### src/rtl/mat_pkg.sv
// Shared definitions for the lane-parallel matrix add/sub/accumulate block:
// op encodings, default geometry and the lane-slice helper.
package mat_pkg;

    localparam int DEF_LANES = 16;
    localparam int DEF_W     = 16;

    typedef enum logic [1:0] {
        OP_ADD      = 2'b00,
        OP_SUB      = 2'b01,
        OP_ACC_ADD  = 2'b10,
        OP_ACC_LOAD = 2'b11
    } op_e;

    // Lane i occupies bits [i*width +: width] of a packed row-major vector.
    function automatic int lane_lsb(input int lane, input int width);
        return lane * width;
    endfunction

endpackage

### src/rtl/mat_lane_alu.sv
// One lane of the matrix datapath: W+1-bit signed add/sub/accumulate with
// overflow detection and optional signed saturation. Purely combinational.
module mat_lane_alu
    import mat_pkg::*;
#(
    parameter int W   = DEF_W,
    parameter int SAT = 0
) (
    input  logic [1:0]   op,
    input  logic [W-1:0] a,
    input  logic [W-1:0] b,
    input  logic [W-1:0] acc,
    output logic [W-1:0] result,
    output logic         ovf
);

    logic signed [W:0] a_x;
    logic signed [W:0] b_x;
    logic signed [W:0] acc_x;
    logic signed [W:0] r;

    assign a_x   = {a[W-1], a};
    assign b_x   = {b[W-1], b};
    assign acc_x = {acc[W-1], acc};

    // NOTE: every output of an always_comb gets a value before any branch,
    // so no path through the case can leave a latch behind.
    always_comb begin
        r      = a_x;
        result = a;
        ovf    = 1'b0;

        case (op_e'(op))
            OP_ADD:      r = a_x + b_x;
            OP_SUB:      r = a_x - b_x;
            OP_ACC_ADD:  r = acc_x + a_x;
            OP_ACC_LOAD: r = a_x;
            default:     r = a_x;
        endcase

        // The W+1-bit sum is out of W-bit range exactly when its top two bits differ.
        ovf = (r[W] != r[W-1]);

        if (SAT != 0 && ovf) begin
            result = r[W] ? {1'b1, {(W-1){1'b0}}} : {1'b0, {(W-1){1'b1}}};
        end else begin
            result = r[W-1:0];
        end
    end

endmodule

### src/rtl/matrix_add_sub_acc.sv
// Lane-parallel matrix adder/subtractor/accumulator with valid/ready on both
// sides, a one-beat output register and a per-lane accumulator bank.
module matrix_add_sub_acc
    import mat_pkg::*;
#(
    parameter int LANES = DEF_LANES,
    parameter int W     = DEF_W,
    parameter int SAT   = 0
) (
    input  logic               clk,
    input  logic               reset,
    input  logic               in_valid,
    output logic               in_ready,
    input  logic [1:0]         op,
    input  logic [LANES*W-1:0] dataa,
    input  logic [LANES*W-1:0] datab,
    output logic               out_valid,
    input  logic               out_ready,
    output logic [LANES*W-1:0] result,
    output logic [LANES-1:0]   ovf
);

    logic [LANES*W-1:0] acc;
    logic [LANES*W-1:0] lane_result;
    logic [LANES-1:0]   lane_ovf;
    logic               accept;
    logic               acc_write;

    // The output register can take a new beat when empty or being drained.
    assign in_ready  = !reset && (!out_valid || out_ready);
    assign accept    = in_valid && in_ready;
    assign acc_write = (op == OP_ACC_ADD) || (op == OP_ACC_LOAD);

    for (genvar i = 0; i < LANES; i++) begin : g_lane
        mat_lane_alu #(
            .W   (W),
            .SAT (SAT)
        ) u_alu (
            .op     (op),
            .a      (dataa[lane_lsb(i, W) +: W]),
            .b      (datab[lane_lsb(i, W) +: W]),
            .acc    (acc[lane_lsb(i, W) +: W]),
            .result (lane_result[lane_lsb(i, W) +: W]),
            .ovf    (lane_ovf[i])
        );
    end

    // NOTE: state is updated with non-blocking assignments so every register
    // samples the pre-edge values, whatever the statement order.
    always_ff @(posedge clk) begin
        if (reset) begin
            out_valid <= 1'b0;
            result    <= '0;
            ovf       <= '0;
            // NOTE: the accumulator bank is a flop array, not a RAM, because
            // it must read back as zero after reset.
            acc       <= '0;
        end else if (accept) begin
            out_valid <= 1'b1;
            result    <= lane_result;
            ovf       <= lane_ovf;
            if (acc_write) begin
                acc <= lane_result;
            end
        end else if (out_ready) begin
            out_valid <= 1'b0;
        end
    end

endmodule

### config.mk
export PLATFORM = asap7
export DESIGN_NAME = matrix_add_sub_acc
export DESIGN_NICKNAME = d
export VERILOG_FILES = /design/src/rtl/mat_pkg.sv /design/src/rtl/mat_lane_alu.sv /design/src/rtl/matrix_add_sub_acc.sv
export SDC_FILE = /design/constraint.sdc
export NUM_CORES = 2
export LEC_CHECK = 0
export ABC_AREA = 1
export BUFFER_PORTS_ARGS = -buffer_cell BUFx2_ASAP7_75t_R
export CAP_MARGIN = 20
export CORE_MARGIN = 1
export CORE_UTILIZATION = 50
export CORNER = WC
export CTS_BUF_LIST = BUFx8_ASAP7_75t_R
export CTS_CLUSTER_SIZE = 28
export DETAILED_ROUTE_END_ITERATION = 12
export GPL_TIMING_DRIVEN = 0
export MAX_ROUTING_LAYER = M5
export PLACE_DENSITY = 0.74
export SLEW_MARGIN = 40
export SYNTH_ARGS = -nofsm -noshare
export SYNTH_HDL_FRONTEND = slang
export SYNTH_HIERARCHICAL = 1
export SYNTH_MINIMUM_KEEP_SIZE = 0
export SYNTH_SLANG_ARGS = --single-unit
### constraint.sdc
# times in ps, capacitances in fF
create_clock -name clk -period 680 [get_ports clk]
set_input_delay 136 -clock clk [delete_from_list [all_inputs] [get_ports clk]]
set_output_delay 136 -clock clk [all_outputs]
set_load 2 [all_outputs]
After elaboration in Yosys (flattened, before gate mapping):

Cells that the tools add are included.
W data, S select, Z words.

* word-level logic and storage cells: 98
* input bits: 518
* output and inout port bits: 274
* bits in registers: 529

* reductions and logical operators: 9
* add/sub/neg operators: 48
* eq/ne operators: 19
* muxes and demuxes: 18

Operators by type and width (count)
* $pmux W17 S4: 16
* $add A16 B16 Y17: 32
* $sub A16 B16 Y17: 16
* $ne A1 B1 Y1: 16
* $eq A2 B2 Y1 const B: 2
* $eq A2 B1 Y1 const B: 1
* $logic_and A1 B1 Y1: 2
* $logic_not A1 Y1: 2
* $logic_not A2 Y1: 1
* $logic_or A1 B1 Y1: 2
* $mux W1: 2
* $reduce_and A2 Y1: 1
* $reduce_bool A2 Y1: 1

Depth between registers and ports, before layout:

* depth in word-level cells: 5
* mapped depth: 18
* mapped depth without buffers: 18

By module:

The synthesis kept the hierarchy.

By module, submodules not included
* mat_lane_alu: sequential area each 0.000 sq um, cells each 353, times used 16, area an instance 35.473 sq um
* matrix_add_sub_acc: sequential area each 154.256 sq um, cells each 2613, times used 1, area an instance 372.227 sq um

Least setup slack after synthesis:

Ideal clock, no wire load.

* path kind: input to register
* start point: input port op[0]
* end point: register result[218]
* arrival: 646.3 ps
* required time: 650.0 ps
* buffers on the path: 1
* cell stages on the path: 16
* setup time: 30.0 ps
* setup slack: 3.7 ps
* cell sequence: BUFx6f > INVx2 > NOR2x2 > NAND3x1 > NAND3x1 > FAx1 > INVx1 > OAI21x1 > AOI21x1 > AO21x1 > AND3x1 > NOR2x1 > XOR2x2 > AO21x1 > OAI21x1 > AOI21x1

* word-level cells in the longest chain between the ends: 2

Ends and longest elaborated chain
* from (decl): line matrix_add_sub_acc.sv:14 `input logic [1:0] op,`
* $eq A2 B2 Y1, or another cell as far along: line mat_lane_alu.sv:33 `case (op_e'(op))`
* $pmux W17 S4 *: line mat_lane_alu.sv:33
* net lane_result[218]: line matrix_add_sub_acc.sv:24 `logic [LANES*W-1:0] lane_result;`
* to (signal assigned): line matrix_add_sub_acc.sv:60 `result <= lane_result;`
* to (decl): line matrix_add_sub_acc.sv:19 `output logic [LANES*W-1:0] result,`

The timed path passes the listed nets; every way through them passes the cells marked *.
A chain may end at the register's enable or synchronous reset.

Final worst setup path:

* start point: input port op[1]
* end point: register result[106]

The elaborated chain is that of the path after synthesis.

==> flow_summary.toml <==
[status]
outcome = "completed"

[global_routing]
grt_use_total = 0.181
vias_in_the_first_global_route = 66500
largest_net_degree_at_the_start_of_global_routing = 18
global_route_wire_length_before_repair_um = 36500
gr-total-overflow = 0

[yosys]
yosys.cell_count.top_type = "INVx1_ASAP7_75t_R"
synthDistinctLibCells = 35
commonest_cells_post_synth = "INVx1_ASAP7_75t_R, AOI21x1_ASAP7_75t_R, OAI21x1_ASAP7_75t_R"
synth_nets = 8795
ys_async_sr_fraction = 0
synth_warn = 48
ys_top_cells_by_area = "DFFHQNx1_ASAP7_75t_R, AOI21x1_ASAP7_75t_R, OAI21x1_ASAP7_75t_R"
synthCells = 8261
mappedNetlistArea_um2 = 940
netlist.area_leader.share = 0.164
postSynthRegisterBits = 529
synthDominantAreaCellType = "DFFHQNx1_ASAP7_75t_R"
syn_avg_cell_area_um2 = 0.114
sequential_area_share_after_synthesis = 0.164
ys_dominant_reg_cell = "DFFHQNx1_ASAP7_75t_R"

[critical_path]
r2r_end = "result[74]"
timing.rr.start = "acc[64]"
worstPathMaxFanout = 17
crit_path_start_kind = "primary input"
worst_setup_path_end_kind = "register"
cp.arrival_ps = 782
worst_ep_required_time_ps = 794
timing.setup.critical_path_class = "in -> reg"
reg2reg_slack_ps = 52
r2r_cells = 14

[worst_hold_path]
min-delay-path-class = "in -> reg"
worst_hold_path.num_cells = 3
worst_hold_startpoint = "in_valid"
worst_hold_path.endpoint = "out_valid"

[finish]
post-route-util = 0.550
areaGrowthSynthToFinish_pct = 9.42
n_antenna_cell = 0
area_of_the_multi_input_gates_um2 = 664
fin_nets = 9664
nFillCells = 9865
final_layout_size_suffix_gt1_frac = 0.247
seqCellArea_um2 = 154

[pwr]
switching_share = 0.408
power_frac_comb = 0.500
pwr_density_cell_nw_per_um2 = 2930
worst_ir_drop_vdd_v = 0.00203
netSwitchingPower_mw = 1.23
power_share_of_the_clock_group = 0.226
internal_power_mw = 1.77
cellLeakagePower_nw = 11000
sequential_fraction_of_design_power = 0.274

[detailed_routing]
antenna_violating_nets_post_route = 0
num_vias = 72100
drt_first_pass_iters = 7
drt-initial-drc-count = 1079
drcViolationCount = 0
vias_per_cell = 7.52
drt_wl_total_um = 24400
routedWlPerCell_um = 2.54

[placed_design]
io_buffers = 788
last_weighted_congestion_value_of_the_routability_driven_placer = 0.705
detail_placement_hpwl_um = 20900

[clocking]
max-clock-path-buffers = 3
root_buffer = "BUFx8_ASAP7_75t_R"
clkTransAtPathRegs_ps = 22
cts_tree = "done"
postCtsSetupRepairBufs = 0
cts_hold_buffers = 0
tritoncts.num_buffers = 77
cts_sinks = 529
post_cts_resize_count = 0
htreeDepth = 3
worstSkewPairLatency_ps = 143

[floorplanning]
die_w_um = 45.4
fp.dieArea_um2 = 2060
design.core.area_um2 = 1870
initial_core_util = 0.502
cell_row_count = 160
ios = 792
chipHeight_um = 45.4

[timing]
max-slew-margin-rel = 0.490
whs_ps = 56.4
achievable-frequency_ghz = 1.50
timing.final.setup_violations = 0
final-max-slew-violation-count = 0
finClkSkew_ps = 12.3
finalCritPeriodShare = 0.982
report.final.hold_viol_count = 0
worstMarginPinSlew_ps = 163
min_tclk_post_route_ps = 668
rsz0062_at_grt = "false"

[run]
max_cap_viol_count = 0
## placed cells by master (no fill, tap or decap), types with 26 or more instances in the layout
| master | Yosys | layout |
|---|---|---|
| INVx1_ASAP7_75t_R | 1602 | 1619 |
| AOI21x1_ASAP7_75t_R | 1265 | 1265 |
| OAI21x1_ASAP7_75t_R | 1153 | 1153 |
| BUFx2_ASAP7_75t_R | 139 | 927 |
| NAND2x1_ASAP7_75t_R | 560 | 560 |
| DFFHQNx1_ASAP7_75t_R | 529 | 529 |
| NAND3x1_ASAP7_75t_R | 448 | 448 |
| NOR2x1_ASAP7_75t_R | 416 | 416 |
| XOR2x2_ASAP7_75t_R | 384 | 384 |
| AO21x1_ASAP7_75t_R | 369 | 369 |
| AND3x1_ASAP7_75t_R | 208 | 208 |
| AND2x2_ASAP7_75t_R | 177 | 177 |
| AO22x1_ASAP7_75t_R | 128 | 128 |
| NOR2x2_ASAP7_75t_R | 113 | 113 |
| INVx2_ASAP7_75t_R | 98 | 111 |
| BUFx8_ASAP7_75t_R | 0 | 94 |
| BUFx12f_ASAP7_75t_R | 72 | 72 |
| NAND2x2_ASAP7_75t_R | 65 | 65 |
| OAI22x1_ASAP7_75t_R | 64 | 64 |
| NOR3x1_ASAP7_75t_R | 64 | 64 |
| INVx3_ASAP7_75t_R | 49 | 59 |
| OA21x2_ASAP7_75t_R | 48 | 48 |
| BUFx6f_ASAP7_75t_R | 38 | 40 |
| BUFx3_ASAP7_75t_R | 35 | 35 |
| XNOR2x1_ASAP7_75t_R | 32 | 32 |
| AOI211x1_ASAP7_75t_R | 32 | 32 |
| MAJx2_ASAP7_75t_R | 32 | 32 |
| BUFx4_ASAP7_75t_R | 26 | 26 |
## kinds of logic after synthesis
kind of cell             Yosys count  synth area share
AO/OA/AOI/OAI                   3059             0.373
XOR/XNOR                         448            0.0772
adder cells (fa/ha/maj)           48           0.00794
buffers and inverters           2078             0.130
flip-flops                       529             0.164
AND/OR/NAND/NOR                 2099             0.248
## per-stage QoR
step | cell area [um^2] | setup WS, ps | setup TNS, ps | total power, mW | instances
after floorplan | 940 | 3.75 | 0 | 2.10 | 8261
after global placement | 1010 | -116 | -17239 | 2.33 | 9450
after detailed placement | 1010 | -116 | -19145 | 2.35 | 9452
after CTS | 1030 | 43.4 | 0 | 3.01 | 9591
after global routing | 1030 | 3.12 | 0 | 3.12 | 9591
final | 1030 | 12.5 | 0 | 3.01 | 9591
## critical path, stage by stage
cell and delay [ps]:
BUFx12f_ASAP7_75t_R 53, INVx2_ASAP7_75t_R 21, NOR2x2_ASAP7_75t_R 40, NAND2x1_ASAP7_75t_R 36, NAND3x1_ASAP7_75t_R 51, FAx1_ASAP7_75t_R 56
INVx1_ASAP7_75t_R 36, OAI21x1_ASAP7_75t_R 29, AOI21x1_ASAP7_75t_R 37, AO21x1_ASAP7_75t_R 44, AND3x1_ASAP7_75t_R 42, NOR2x1_ASAP7_75t_R 19
XOR2x2_ASAP7_75t_R 49, AO21x1_ASAP7_75t_R 40, OAI21x1_ASAP7_75t_R 23, AOI21x1_ASAP7_75t_R 24
## how the worst max path moves through the flow
stage               startpoint           to  slack (ps)  cells after the start
CTS                    acc[64]   result[74]          43                     14
global route             op[1]      ovf[10]           3                     17
detailed placement       op[1]  result[106]        -116                     16
global placement         op[1]      ovf[10]        -116                     17
finish                   op[1]  result[106]          12                     16
floorplan                op[0]  result[218]           4                     16
## registers in the layout, indices dropped and copies added, names as in the netlist
register   cells
acc          256
result       256
ovf           16
out_valid      1
## routing by layer
metal | vias up | global-route usage | wire (um)
M6 | 0 | - | 0
M1 | 28500 | - | -
M7 | - | - | 0
M2 | 39200 | 0.311 | 8860
M5 | 0 | 0.0440 | 1240
M3 | 3720 | 0.281 | 11600
M4 | 686 | 0.0435 | 2640
## final cells by class
class                   count  share of cell area
multi-input cells        5654               0.645
flip-flops and latches    529               0.150
inverters                1749              0.0772
repair buffers            790              0.0561
plain buffers             329              0.0413
clock buffers              94              0.0160
well taps                 401              0.0114
clock inverters            45             0.00262
## power by group through the flow
stage | clock network [mW] | registers, mW | logic (mW)
after global placement | 0 | 0.846 | 1.49
after CTS | 0.686 | 0.823 | 1.51
after detailed placement | 0 | 0.846 | 1.50
after global routing | 0.717 | 0.825 | 1.57
after floorplan | 0 | 0.842 | 1.25
final | 0.680 | 0.823 | 1.51
(Power assumes the default switching activity.)
